==> src/rtl/wdt_pkg.sv <==
// Shared types and default constants for the watchdog service agent.
//   agent_state_t : agent FSM states
//   *_DEF         : default values for the agent parameters
package wdt_pkg;

  typedef enum logic [2:0] {
    IDLE         = 3'd0,
    ARMED        = 3'd1,
    SERVICE      = 3'd2,
    RECOVER_KICK = 3'd3,
    ESCALATE     = 3'd4
  } agent_state_t;

  localparam int unsigned MIN_GAP_DEF         = 4;
  localparam int unsigned RECOVER_TIMEOUT_DEF = 64;
  localparam int unsigned INTR_LIMIT_DEF      = 3;
  localparam int unsigned CNT_WIDTH_DEF       = 8;

endpackage

==> src/rtl/wdt_kick_gen.sv <==
// Rate-limited kick generator for the watchdog flag input.
// Heartbeats latch a pending request; the request turns into a one-cycle
// kick once at least MIN_GAP cycles separate it from the previous kick.
// Ports:
//   clk, rst       : clock, synchronous active-high reset
//   heartbeat      : activity pulse from the monitored logic
//   allow          : heartbeats may be latched and turned into kicks
//   force_kick     : unconditional kick (recovery completion)
//   clear_pending  : drop any latched heartbeat request
//   kick           : registered one-cycle kick pulse
//   hb_kick        : a heartbeat-driven kick is being issued at this edge
module wdt_kick_gen
  import wdt_pkg::*;
#(
  parameter int unsigned MIN_GAP = MIN_GAP_DEF
) (
  input  logic clk,
  input  logic rst,
  input  logic heartbeat,
  input  logic allow,
  input  logic force_kick,
  input  logic clear_pending,
  output logic kick,
  output logic hb_kick
);

  localparam int GAP_W = ($clog2(MIN_GAP + 1) > 0) ? $clog2(MIN_GAP + 1) : 1;
  localparam logic [GAP_W-1:0] GAP_MAX = GAP_W'(MIN_GAP);

  logic             pending;
  logic [GAP_W-1:0] gap;
  logic [GAP_W-1:0] gap_inc;

  function automatic logic [GAP_W-1:0] gap_sat_inc(input logic [GAP_W-1:0] g);
    return (g >= GAP_MAX) ? GAP_MAX : g + 1'b1;
  endfunction

  // The gap test uses the post-increment value so consecutive kicks land
  // exactly MIN_GAP cycles apart when heartbeats are continuous.
  assign gap_inc = gap_sat_inc(gap);
  assign hb_kick = allow && pending && (gap_inc >= GAP_MAX);

  always_ff @(posedge clk) begin
    if (rst) begin
      pending <= 1'b0;
      gap     <= GAP_MAX;
      kick    <= 1'b0;
    end else begin
      kick <= hb_kick || force_kick;
      gap  <= (hb_kick || force_kick) ? '0 : gap_inc;
      // Heartbeats arriving while a request is latched collapse into it.
      if (clear_pending || hb_kick)
        pending <= 1'b0;
      else if (allow && heartbeat)
        pending <= 1'b1;
    end
  end

endmodule

==> src/rtl/wdt_service_agent.sv <==
// Host-side watchdog service agent. Converts heartbeats into rate-limited
// kicks, answers watchdog interrupts with a recovery handshake, and raises a
// sticky escalation on recovery timeout or repeated interrupts.
// Ports:
//   clk, rst      : clock, synchronous active-high reset
//   en            : agent enable; low returns to IDLE (except from ESCALATE)
//   heartbeat     : activity pulse from the monitored logic
//   wdt_intr      : watchdog interrupt level; rising edge is the event
//   recover_done  : recovery completion pulse
//   kick          : one-cycle pulse to the watchdog flag input
//   recover_req   : recovery request level
//   escalate      : sticky fault, cleared only by rst
//   intr_count    : saturating count of interrupt events
module wdt_service_agent
  import wdt_pkg::*;
#(
  parameter int unsigned MIN_GAP         = MIN_GAP_DEF,
  parameter int unsigned RECOVER_TIMEOUT = RECOVER_TIMEOUT_DEF,
  parameter int unsigned INTR_LIMIT      = INTR_LIMIT_DEF,
  parameter int unsigned CNT_WIDTH       = CNT_WIDTH_DEF
) (
  input  logic                 clk,
  input  logic                 rst,
  input  logic                 en,
  input  logic                 heartbeat,
  input  logic                 wdt_intr,
  input  logic                 recover_done,
  output logic                 kick,
  output logic                 recover_req,
  output logic                 escalate,
  output logic [CNT_WIDTH-1:0] intr_count
);

  localparam int TMO_W    = (RECOVER_TIMEOUT > 1) ? $clog2(RECOVER_TIMEOUT) : 1;
  localparam int CONSEC_W = ($clog2(INTR_LIMIT + 1) > 0) ? $clog2(INTR_LIMIT + 1) : 1;
  localparam logic [TMO_W-1:0]    TMO_LAST   = TMO_W'(RECOVER_TIMEOUT - 1);
  localparam logic [CONSEC_W-1:0] CONSEC_LIM = CONSEC_W'(INTR_LIMIT);

  agent_state_t        state;
  logic                intr_prev;
  logic                intr_rise;
  logic [TMO_W-1:0]    tmo;
  logic [CONSEC_W-1:0] consec;
  logic [CONSEC_W-1:0] consec_next;
  logic                allow;
  logic                clear_pending;
  logic                force_kick;
  logic                hb_kick;

  function automatic logic [CNT_WIDTH-1:0] cnt_sat_inc(input logic [CNT_WIDTH-1:0] c);
    return (c == '1) ? c : c + 1'b1;
  endfunction

  function automatic logic [CONSEC_W-1:0] consec_sat_inc(input logic [CONSEC_W-1:0] c);
    return (c == '1) ? c : c + 1'b1;
  endfunction

  assign intr_rise   = wdt_intr && !intr_prev;
  assign consec_next = consec_sat_inc(consec);

  // An interrupt edge pre-empts any heartbeat kick decided on the same edge.
  assign allow         = (state == ARMED) && en && !intr_rise;
  assign clear_pending = !allow;
  assign force_kick    = (state == SERVICE) && en && recover_done;

  wdt_kick_gen #(
    .MIN_GAP (MIN_GAP)
  ) u_kick_gen (
    .clk           (clk),
    .rst           (rst),
    .heartbeat     (heartbeat),
    .allow         (allow),
    .force_kick    (force_kick),
    .clear_pending (clear_pending),
    .kick          (kick),
    .hb_kick       (hb_kick)
  );

  always_ff @(posedge clk) begin
    if (rst) begin
      state       <= IDLE;
      recover_req <= 1'b0;
      escalate    <= 1'b0;
      intr_count  <= '0;
      consec      <= '0;
      intr_prev   <= 1'b0;
      tmo         <= '0;
    end else begin
      intr_prev <= wdt_intr;
      case (state)
        IDLE: begin
          if (en) state <= ARMED;
        end
        ARMED: begin
          if (!en) begin
            state <= IDLE;
          end else if (intr_rise) begin
            intr_count <= cnt_sat_inc(intr_count);
            consec     <= consec_next;
            tmo        <= '0;
            if (consec_next == CONSEC_LIM) begin
              state    <= ESCALATE;
              escalate <= 1'b1;
            end else begin
              state       <= SERVICE;
              recover_req <= 1'b1;
            end
          end else if (hb_kick) begin
            consec <= '0;
          end
        end
        SERVICE: begin
          if (!en) begin
            state       <= IDLE;
            recover_req <= 1'b0;
          end else begin
            // Interrupts during recovery are only counted.
            if (intr_rise) intr_count <= cnt_sat_inc(intr_count);
            if (recover_done) begin
              state       <= RECOVER_KICK;
              recover_req <= 1'b0;
            end else if (tmo == TMO_LAST) begin
              state       <= ESCALATE;
              recover_req <= 1'b0;
              escalate    <= 1'b1;
            end else begin
              tmo <= tmo + 1'b1;
            end
          end
        end
        RECOVER_KICK: begin
          // An edge landing in this single cycle is counted but starts no
          // new recovery; the edge register already holds it high.
          if (en && intr_rise) intr_count <= cnt_sat_inc(intr_count);
          state <= en ? ARMED : IDLE;
        end
        ESCALATE: begin
          state <= ESCALATE;
        end
        default: begin
          state <= IDLE;
        end
      endcase
    end
  end

endmodule
==> config.mk <==
export PLATFORM = asap7
export DESIGN_NAME = wdt_service_agent
export DESIGN_NICKNAME = d
export VERILOG_FILES = /design/src/rtl/wdt_pkg.sv /design/src/rtl/wdt_kick_gen.sv /design/src/rtl/wdt_service_agent.sv
export SDC_FILE = /design/constraint.sdc
export NUM_CORES = 1
export LEC_CHECK = 0
export BUFFER_PORTS_ARGS = -buffer_cell BUFx2_ASAP7_75t_R
export CAP_MARGIN = 20
export CELL_PAD_IN_SITES_DETAIL_PLACEMENT = 1
export CELL_PAD_IN_SITES_GLOBAL_PLACEMENT = 2
export CORE_MARGIN = 1
export CORE_UTILIZATION = 34
export CORNER = BC
export DETAILED_ROUTE_END_ITERATION = 16
export GPL_TIMING_DRIVEN = 0
export HOLD_SLACK_MARGIN = 15.0
export PLACE_DENSITY_LB_ADDON = 0.1
export SLEW_MARGIN = 10
export SYNTH_ARGS = -nofsm -noshare
export SYNTH_HDL_FRONTEND = slang
export SYNTH_SLANG_ARGS = --single-unit
==> constraint.sdc <==
# times in ps, capacitances in fF
create_clock -name clk -period 183 [get_ports clk]
set_input_delay 18.3 -clock clk [delete_from_list [all_inputs] [get_ports clk]]
set_output_delay 18.3 -clock clk [all_outputs]
set_load 2 [all_outputs]
### Word level (Yosys, flattened, before mapping)

Cells that the tools add are included.

* output and inout bits: 11
* bits in registers: 27
* logic and storage cells: 105
* input bits: 6

* multiplexer cells: 39
* equality and inequality tests: 22
* $lt $le $gt $ge: 2
* add/sub/neg operators: 4
* reduce and logical (&&, ||, !) cells: 27

Operators by type and width (count)
* two-way mux 8 bit: 4
* two-way mux 6 bit: 5
* two-way mux 3 bit: 9
* inequality test 2 bit (second input constant): 8
* one-hot mux 8 bit (2 select lines): 1
* one-hot mux 3 bit (5 select lines): 1
* two-way mux 1 bit: 13
* one-hot mux 6 bit (2 select lines): 1
* logical AND 1 bit: 9
* adder 8 x 1 -> 8 bit (second input constant): 1
* == test 8 bit (second input constant): 1
* inequality test 2 x 1 -> 1 bit (second input constant): 4
* AND reduction 7 bit: 1
* adder 6 x 1 -> 6 bit (second input constant): 1
* == test 3 x 2 -> 1 bit (second input constant): 2
* == test 6 bit (second input constant): 1
* greater-or-equal comparator 3 bit (second input constant): 2
* two-way mux 2 bit: 3
* AND reduction 3 bit: 2
* AND reduction 6 bit: 1
* nonzero test 2 bit: 3
* OR reduction 2 bit: 3
* AND reduction 5 bit: 1
* == test 2 bit (second input constant): 2
* other kinds (11): 15

### Depth between registers and ports, before layout

Gate-level depths: netlist (run 1).

* depth in word-level cells: 8
* gate-level depth with buffers: 7
* gate-level depth less buffers: 5

### Modules after synthesis

From an unflattened synthesis (run 1), not the netlist that was laid out.

* cell total of the unflattened synthesis: 162
* area total of the unflattened synthesis: 20.660 um^2

By module, submodules not included
* wdt_service_agent: cells an instance 142, instances 1, area an instance 17.671 um^2, sequential area each 6.415 um^2
* wdt_kick_gen: cells an instance 20, instances 1, area an instance 2.989 um^2, sequential area each 1.458 um^2

### Worst setup path after synthesis (run 1)

OpenSTA, ideal clock, no wires.

* path type: register -> register
* from: register intr_count[1]
* to: register intr_count[6]
* required time: 167.8 ps
* buffers on the path: 0
* stages on the path, launching flop included: 6
* setup slack: 0.6 ps
* arrival time: 167.2 ps
* clock period less this slack: 182.4 ps
* library setup time: 15.2 ps
* cells stage by stage: DFFHQNx1 > OR4x1 > OR4x2 > OR3x1 > NAND2x1 > AND3x2

* cells in the longest elaborated chain, start to end: 5
* elaborated cells on any way between the ends: 7
* classes of those cells: 1 x add/sub; 1 x eq/ne; 5 x mux

RTL lines
* start: declaration: line wdt_service_agent.sv:31 `output logic [CNT_WIDTH-1:0] intr_count`
* start signal: assignment: line wdt_service_agent.sv:98 `intr_count <= cnt_sat_inc(intr_count);`
* start signal: assignment: line wdt_service_agent.sv:118 `if (intr_rise) intr_count <= cnt_sat_inc(intr_count);`
* start signal: assignment: line wdt_service_agent.sv:134 `if (en && intr_rise) intr_count <= cnt_sat_inc(intr_count);`
* adder 8 x 1 -> 8 bit or == test 8 bit (tied branches): line wdt_service_agent.sv:51 `return (c == '1) ? c : c + 1'b1;`
* two-way mux 8 bit (*): line wdt_service_agent.sv:51
* two-way mux 8 bit: line wdt_service_agent.sv:97, wdt_service_agent.sv:118
* two-way mux 8 bit: line wdt_service_agent.sv:95 `if (!en) begin`
* one-hot mux 8 bit (2 select lines) (*): line wdt_service_agent.sv:90 `case (state)`

Mark *: on every way between the ends. The rest lies on a longest branch, timed or not. The select of a mux whose other input is x is not followed.
A chain may end at the register's enable or synchronous reset.

### Final worst setup path (run 1)

* from: register intr_count[0]
* to: register intr_count[6]

Same word-level chain as after synthesis.

==> metrics.yaml, run 1 <==
boundaryPins: 17
dr_wl_m3_um: 211
synth_xor_area_share_pct: 3.01
finalNonFillerCells: 267
drt_first_pass_iters: 2
top_post_synthesis_cells_by_area: "DFFHQNx1 37%, NAND2x1 5.7%, OR3x1 5.7%, INVx1 4.7%, AO21x1 4.5%"
path_clk_slew_ps: 35
start_util_pct: 34.5
outcome: "complete, no violations"
highest-signal-layer: "M5"
via_count: 1634
cts_tree: "built"
clock-skew-final_ps: 3.27
cp_data_arrival_time_ps: 213
critical_path.max_stage_delay_ps: 46
number_of_design_rule_violations_left_by_the_first_detailed_router_iteration: 45
timing.final.hold_violations: 0
post-route-drc-count: 0
h-tree-depth: 1
dominant_combinational_cell_family_by_area_after_synthesis: "simple AND/OR/NAND/NOR gates"
yosysSeqAreaShare_pct: 36.9
vias_per_cell: 6.12
worst_setup_sp_type: "flop"
placement.setup.worst_slack_ps: -9.51
syn-num-nets: 181
p_seq_share_pct: 52.0
grt-ovfl-total: 0
maxCapViolations: 0
grt_max_degree: 16
whs_endpoint: "intr_prev"
die_width_um: 9.92
grt_first_pass_wirelength_um: 731
synth_top_area_share_pct: 36.9
dominantRegCellSynth: "DFFHQNx1"
grt_usage_pct: 5.72
relSlewSlack_pct: 85.4
timing.critical_path.max_delay_family: "simple AND/OR/NAND/NOR gates"
timing.reg2reg.setup_slack_ps: 4
finalWorstSetupSlack_ps: 3.80
finish.net_count: 216
nFillCells: 405
fraction_of_registers_with_async_set_or_reset_after_synthesis_pct: 0
syn_to_final_growth_pct: 21.3
netSwitchingPower_uw: 120
power_report.internal_total_uw: 327
p_sw_share_pct: 26.9
cp.required_ps: 216
ctsRootBufferMaster: "BUFx2"
period_share_pct: 97.9
dpl.hpwl_um: 334
num_rows: 29
compound_gate_portion_of_the_synthesized_area_pct: 19.2
totalPowerFinal_uw: 447
timing.critical_path.from: "intr_count[0]"
chip_height_um: 9.92
critical_path.cell_chain: "OR4x1, OR4x2, OR3x1, NAND2x1, AND3x2"
port_buffers: 15
antenna_violating_nets_post_route: 0
hold_path_depth: 4
grt_pass1_vias: 1604
worst_hold_startpoint: "wdt_intr"
ys.warnings.count: 1
synth_cell_type_count: 32
worstSetupPathDepth: 5
tightestPinTransition_ps: 46.7
postSynthRegisterBits: 27
worst_setup_path_end_kind: "flop"
rsz0062_at_grt: "yes"
die-area_um2: 98.3
synth_simple_gate_area_share_pct: 32.4
vdd_ir_drop_max_mv: 3.82
max_freq_mhz: 5580
post_synth_inst_count: 175
pwr-share-clk_pct: 29.7
gp_congestion: 0.527
crit_path_max_fanout: 5
syn-mean-instance-area_um2: 0.122
dp.cells: 248
max-clock-path-buffers: 2
timing.final.setup_violations: 0
pwr_density_cell_mw_per_mm2: 17300
routed-wl-m4_um: 23
post_route_cells_drive_above_1_share_pct: 35.9
hold_path_class: "primary input to flop"
period_needed_ps: 179
yosys.area_share.adder_pct: 0
rr_startpoint: "intr_count[0]"
p_leak_nw: 17.0
antenna_cells: 0
maxSlewViolCount: 0
cts-buffers-inserted: 3
totalWireLength_um: 442
worst_path_max_delay_cell: "DFFHQNx1"
share_comb_of_total_power_pct: 18.3
core_area_um2: 61.7
netlist_area_um2: 21.3
worstPathBufferInverterCount: 0
insertion_delay_ps: 39
wl_per_cell_um: 1.66
regToRegEndpoint: "intr_count[6]"
criticalPathCategory: "flop to flop"
synth.largest_area_cell: "DFFHQNx1"
clock_sink_count: 27
r2r_cells: 5
sum_of_routed_wire_segments_on_m2_um: 196
-- stage by stage --
step	hold slack, ps	TNS, ps	utilization, %	instance area [µm²]
after global placement	37.0	-10.6	39.0	24.1
after detailed placement	37.1	-15.4	39.0	24.1
after global routing	15.4	-2.02	41.9	25.9
after floorplan	21.3	0	-	21.3
after CTS	15.7	0	41.0	25.3
final	16.6	0	41.9	25.9
-- registers in the layout, summed over array words and instances (netlist names) --
name,count
consec,2
escalate,1
intr_count,8
intr_prev,1
recover_req,1
state,3
tmo,6
u_kick_gen.gap,3
u_kick_gen.kick,1
u_kick_gen.pending,1
-- how the worst max path moves through the flow --
| stage | to |
|---|---|
| 3_3_place_gp | intr_count[6] |
| 3_5_place_dp | intr_count[6] |
| 4_1_cts | intr_count[6] |
| 6_report | intr_count[6] |
| 5_1_grt | intr_count[6] |
| 2_1_floorplan | intr_count[6] |
-- metal layers --
layer / track usage (%) / vias to the layer above
M1: - / 672
M2: 13.3 / 884
M3: 11.6 / 64
M4: 1.28 / 14
M5: 1.51 / 0
M6: 0 / 0
M7: 0 / -
-- cell families after synthesis --
kind of cell / after synthesis
buffers and inverters: 32
AOI/OAI and AO/OA: 38
xor gates and xnor gates: 4
and+or+nand+nor: 74
DFF: 27
-- synthesized netlist by cell type (4+ instances only) --
cell type	number
DFFHQNx1	27
INVx1	23
NAND2x1	14
OR3x1	14
AO21x1	11
NOR2x1	10
OR4x1	9
AND3x1	8
OA211x2	6
OAI21x1	6
AND2x2	5
AOI21x1	5
AND4x1	4
OA21x2	4
OR2x2	4
-- placed cells by master, fill, tap and decap left out, types with 2 or more instances in the layout --
master	count
INVx1	22
OR2x2	4
XNOR2x2	3
INVx2	2
BUFx3	11
NAND2x1	13
OA211x2	6
AO32x1	3
OAI21x1	6
OR3x1	14
AND2x2	5
OA21x2	4
AOI21x1	5
BUFx2	28
AND4x1	4
NOR2x1	10
AO21x1	11
AND3x2	2
AND3x1	7
OR4x1	9
DFFHQNx1	26
-- layout make-up --
| class | count | area [µm²] | share of cell area, % |
|---|---|---|---|
| Tap cell | 58 | 1.69 | 6.54 |
| Sequential cell | 27 | 7.89 | 30.5 |
| Timing Repair Buffer | 30 | 2.30 | 8.91 |
| Clock buffer | 4 | 0.452 | 1.75 |
| Buffer | 8 | 0.744 | 2.87 |
| Inverter | 24 | 1.08 | 4.17 |
| Multi-Input combinational cell | 116 | 11.7 | 45.3 |
-- worst register-to-register path, stage delays in order, from the launching register on --
cell	delay, ps
DFFHQNx1	46
OR4x1	31
OR4x2	37
OR3x1	29
NAND2x1	10
AND3x2	21
-- timing repair --
| action | in CTS | in global routing |
|---|---|---|
| resized for setup | 2 | 2 |
| hold buffers | 7 | 0 |
| setup buffers | 2 | 6 |
| hold endpoints to repair | 9 | 0 |
| pin swaps | 2 | 5 |
| endpoints found under the setup margin | 2 | 4 |
-- power groups by stage --
stage / Combinational, mW / Sequential [mW] / Clock [mW]
after floorplan: 0.0651 / 0.241 / 0
final: 0.0819 / 0.232 / 0.133
after global placement: 0.0775 / 0.241 / 0
after global routing: 0.0861 / 0.233 / 0.139
after detailed placement: 0.0776 / 0.241 / 0
after CTS: 0.0816 / 0.232 / 0.135
Power figures use the tool's default switching activity.
==> run 2: changes to the inputs <==
--- a/config.mk
+++ b/config.mk
@@ -16,5 +16,5 @@
 export GPL_TIMING_DRIVEN = 0
 export HOLD_SLACK_MARGIN = 15.0
-export PLACE_DENSITY_LB_ADDON = 0.1
+export PLACE_DENSITY = 0.79
 export SLEW_MARGIN = 10
 export SYNTH_ARGS = -nofsm -noshare
==> constraint.sdc (replaced) <==
# times in ps, capacitances in fF
create_clock -name clk -period 183 [get_ports clk]
set_input_delay 18.3 -clock clk [delete_from_list [all_inputs] [get_ports clk]]
set_output_delay 18.3 -clock clk [all_outputs]
set_load 5 [all_outputs]
==> run 2 against run 1 <==
Non-clock buffer count down 2. Global-route usage up 0.18 points. Combinational power up 3.5%. Critical path type unchanged.
==> metrics.yaml, run 2 (synthesis results as in run 1) <==
outcome: "complete, no violations"
power_report.internal_total_uw: 364
share_comb_of_total_power_pct: 17.3
post_route_cells_drive_above_1_share_pct: 35.3
maxCapViolations: 0
drt_first_pass_iters: 4
period_needed_ps: 180
insertion_delay_ps: 40
use_m4_pct: 0.744
number_of_design_rule_violations_left_by_the_first_detailed_router_iteration: 38
post-route-drc-count: 0
vdd_ir_drop_max_mv: 5.35
grt_usage_pct: 5.91
max_freq_mhz: 5550
m2_grt_util_pct: 12.3
maxSlewViolCount: 0
grt_max_degree: 17
placement.setup.worst_slack_ps: -9.51
criticalPathCategory: "flop to flop"
netSwitchingPower_uw: 125
path_clk_slew_ps: 36
port_buffers: 15
multiInputGateArea_um2: 11.8
hold_path_class: "primary input to flop"
cp_data_arrival_time_ps: 211
grt_first_pass_wirelength_um: 759
p_seq_share_pct: 47.5
via_count: 1649
grt.busiest_layer: "M3"
area.sequential_um2: 7.89
clock_sink_count: 27
max_flop_register: "intr_count"
totalWireLength_um: 462
clock-skew-final_ps: 3.66
ctsRootBufferMaster: "BUFx2"
timing.final.hold_violations: 0
largest_registers: "intr_count: 8 flops, tmo: 6 flops"
syn_to_final_growth_pct: 21.6
rr_startpoint: "state[0]"
grt-ovfl-total: 0
start_util_pct: 34.5
p_leak_nw: 16.9
dpl.hpwl_um: 344
wl_per_cell_um: 1.74
h-tree-depth: 1
timing.critical_path.from: "state[0]"
routed-wl-m4_um: 15
mostFrequentLayoutCell: "BUFx2"
nFillCells: 399
antenna_violating_nets_post_route: 0
worst_setup_sp_type: "flop"
period_share_pct: 98.5
worst_path_max_delay_cell: "DFFHQNx1"
dr_wl_m3_um: 246
cts-buffers-inserted: 3
pwr_density_cell_mw_per_mm2: 18900
gp_congestion: 0.530
cts_tree: "built"
p_sw_share_pct: 25.6
critical_path.max_stage_delay_ps: 43
tightestPinTransition_ps: 44.8
chip_height_um: 9.92
die-area_um2: 98.3
grt_pass1_vias: 1673
sum_of_routed_wire_segments_on_m2_um: 185
r2r_cells: 6
num_rows: 29
layout.cells.most_common_list: "29 x BUFx2, 26 x DFFHQNx1, 23 x INVx1, 14 x OR3x1, 12 x NAND2x1"
gr-usage-m3_pct: 13.3
antenna_cells: 0
relSlewSlack_pct: 86.0
totalPowerFinal_uw: 489
worst_setup_path_end_kind: "flop"
pwr-share-clk_pct: 35.1
finish.net_count: 214
max-clock-path-buffers: 2
worstSetupEndpoint: "tmo[3]"
largest_register_ffs: 8
timing.reg2reg.setup_slack_ps: 3
boundaryPins: 17
die_width_um: 9.92
cp.required_ps: 214
crit_path_max_fanout: 10
core_area_um2: 61.7
vias_per_cell: 6.22
timing.final.setup_violations: 0
critical_path.cell_chain: "BUFx4f, INVx1, OR4x1, OR2x2, OR3x1, AOI21x1"
regToRegEndpoint: "tmo[3]"
finalWorstSetupSlack_ps: 2.69
run 2: cell types whose count changed in the layout (fill, tap and decap cells not counted), sizes merged:
| cell | change |
|---|---|
| BUF | -2 |
run 2: through the flow:
step	setup TNS (ps)	hold slack (ps)	std cells	util, %	cell area, µm²
floorplan	0	21.3	175	-	21.3
detailed placement	-14.8	37.2	248	39.0	24.1
finish	0	15.1	265	42.0	25.9
global placement	-9.69	37.0	248	39.0	24.1
global route	-0.880	16.5	265	42.0	25.9
CTS	0	15.2	263	41.5	25.6
run 2: layer usage:
| layer | vias up | share of wire [%] |
|---|---|---|
| M6 | 0 | 0 |
| M5 | 0 | 3.0 |
| M7 | - | 0 |
| M2 | 918 | 40 |
| M4 | 16 | 3.2 |
| M1 | 668 | - |
| M3 | 47 | 53 |
run 2: area by class of cell:
cell class              count  share of cell area [%]
plain buffers               8                    2.87
well taps                  58                    6.52
multi-input cells         116                    45.4
repair buffers             28                    8.16
flip-flops and latches     27                    30.4
inverters                  24                    4.11
clock buffers               4                    2.53
run 2: power groups by stage:
stage          Clock [mW]  Sequential [mW]  Combinational (mW)
4_1_cts             0.172            0.232              0.0832
3_5_place_dp            0            0.241              0.0791
3_3_place_gp            0            0.241              0.0784
5_1_grt             0.178            0.233              0.0886
6_report            0.172            0.232              0.0848
2_1_floorplan           0            0.241              0.0667
run 2: timing repair:
action / CTS / global route
pin swaps: 1 / 1
hold endpoints to repair: 9 / 0
setup buffers: 3 / 2
resized for setup: 1 / 3
hold buffers: 8 / 0
endpoints found under the setup margin: 2 / 2
run 2: worst min-delay path by stage:
stage	startpoint	endpoint	slack, ps	cells after the start
6_report	recover_done	tmo[4]	15	4
5_1_grt	recover_done	tmo[4]	16	4
4_1_cts	recover_done	tmo[4]	15	4
3_5_place_dp	wdt_intr	intr_prev	37	2
3_3_place_gp	wdt_intr	intr_prev	37	2
2_1_floorplan	wdt_intr	intr_prev	21	1
run 2: critical path, delay by kind of cell (launching register included):
kind | cells | cell delay, ps
simple gates | 3 | 80
flops | 1 | 43
buf+inv | 2 | 37
compound gates | 1 | 9
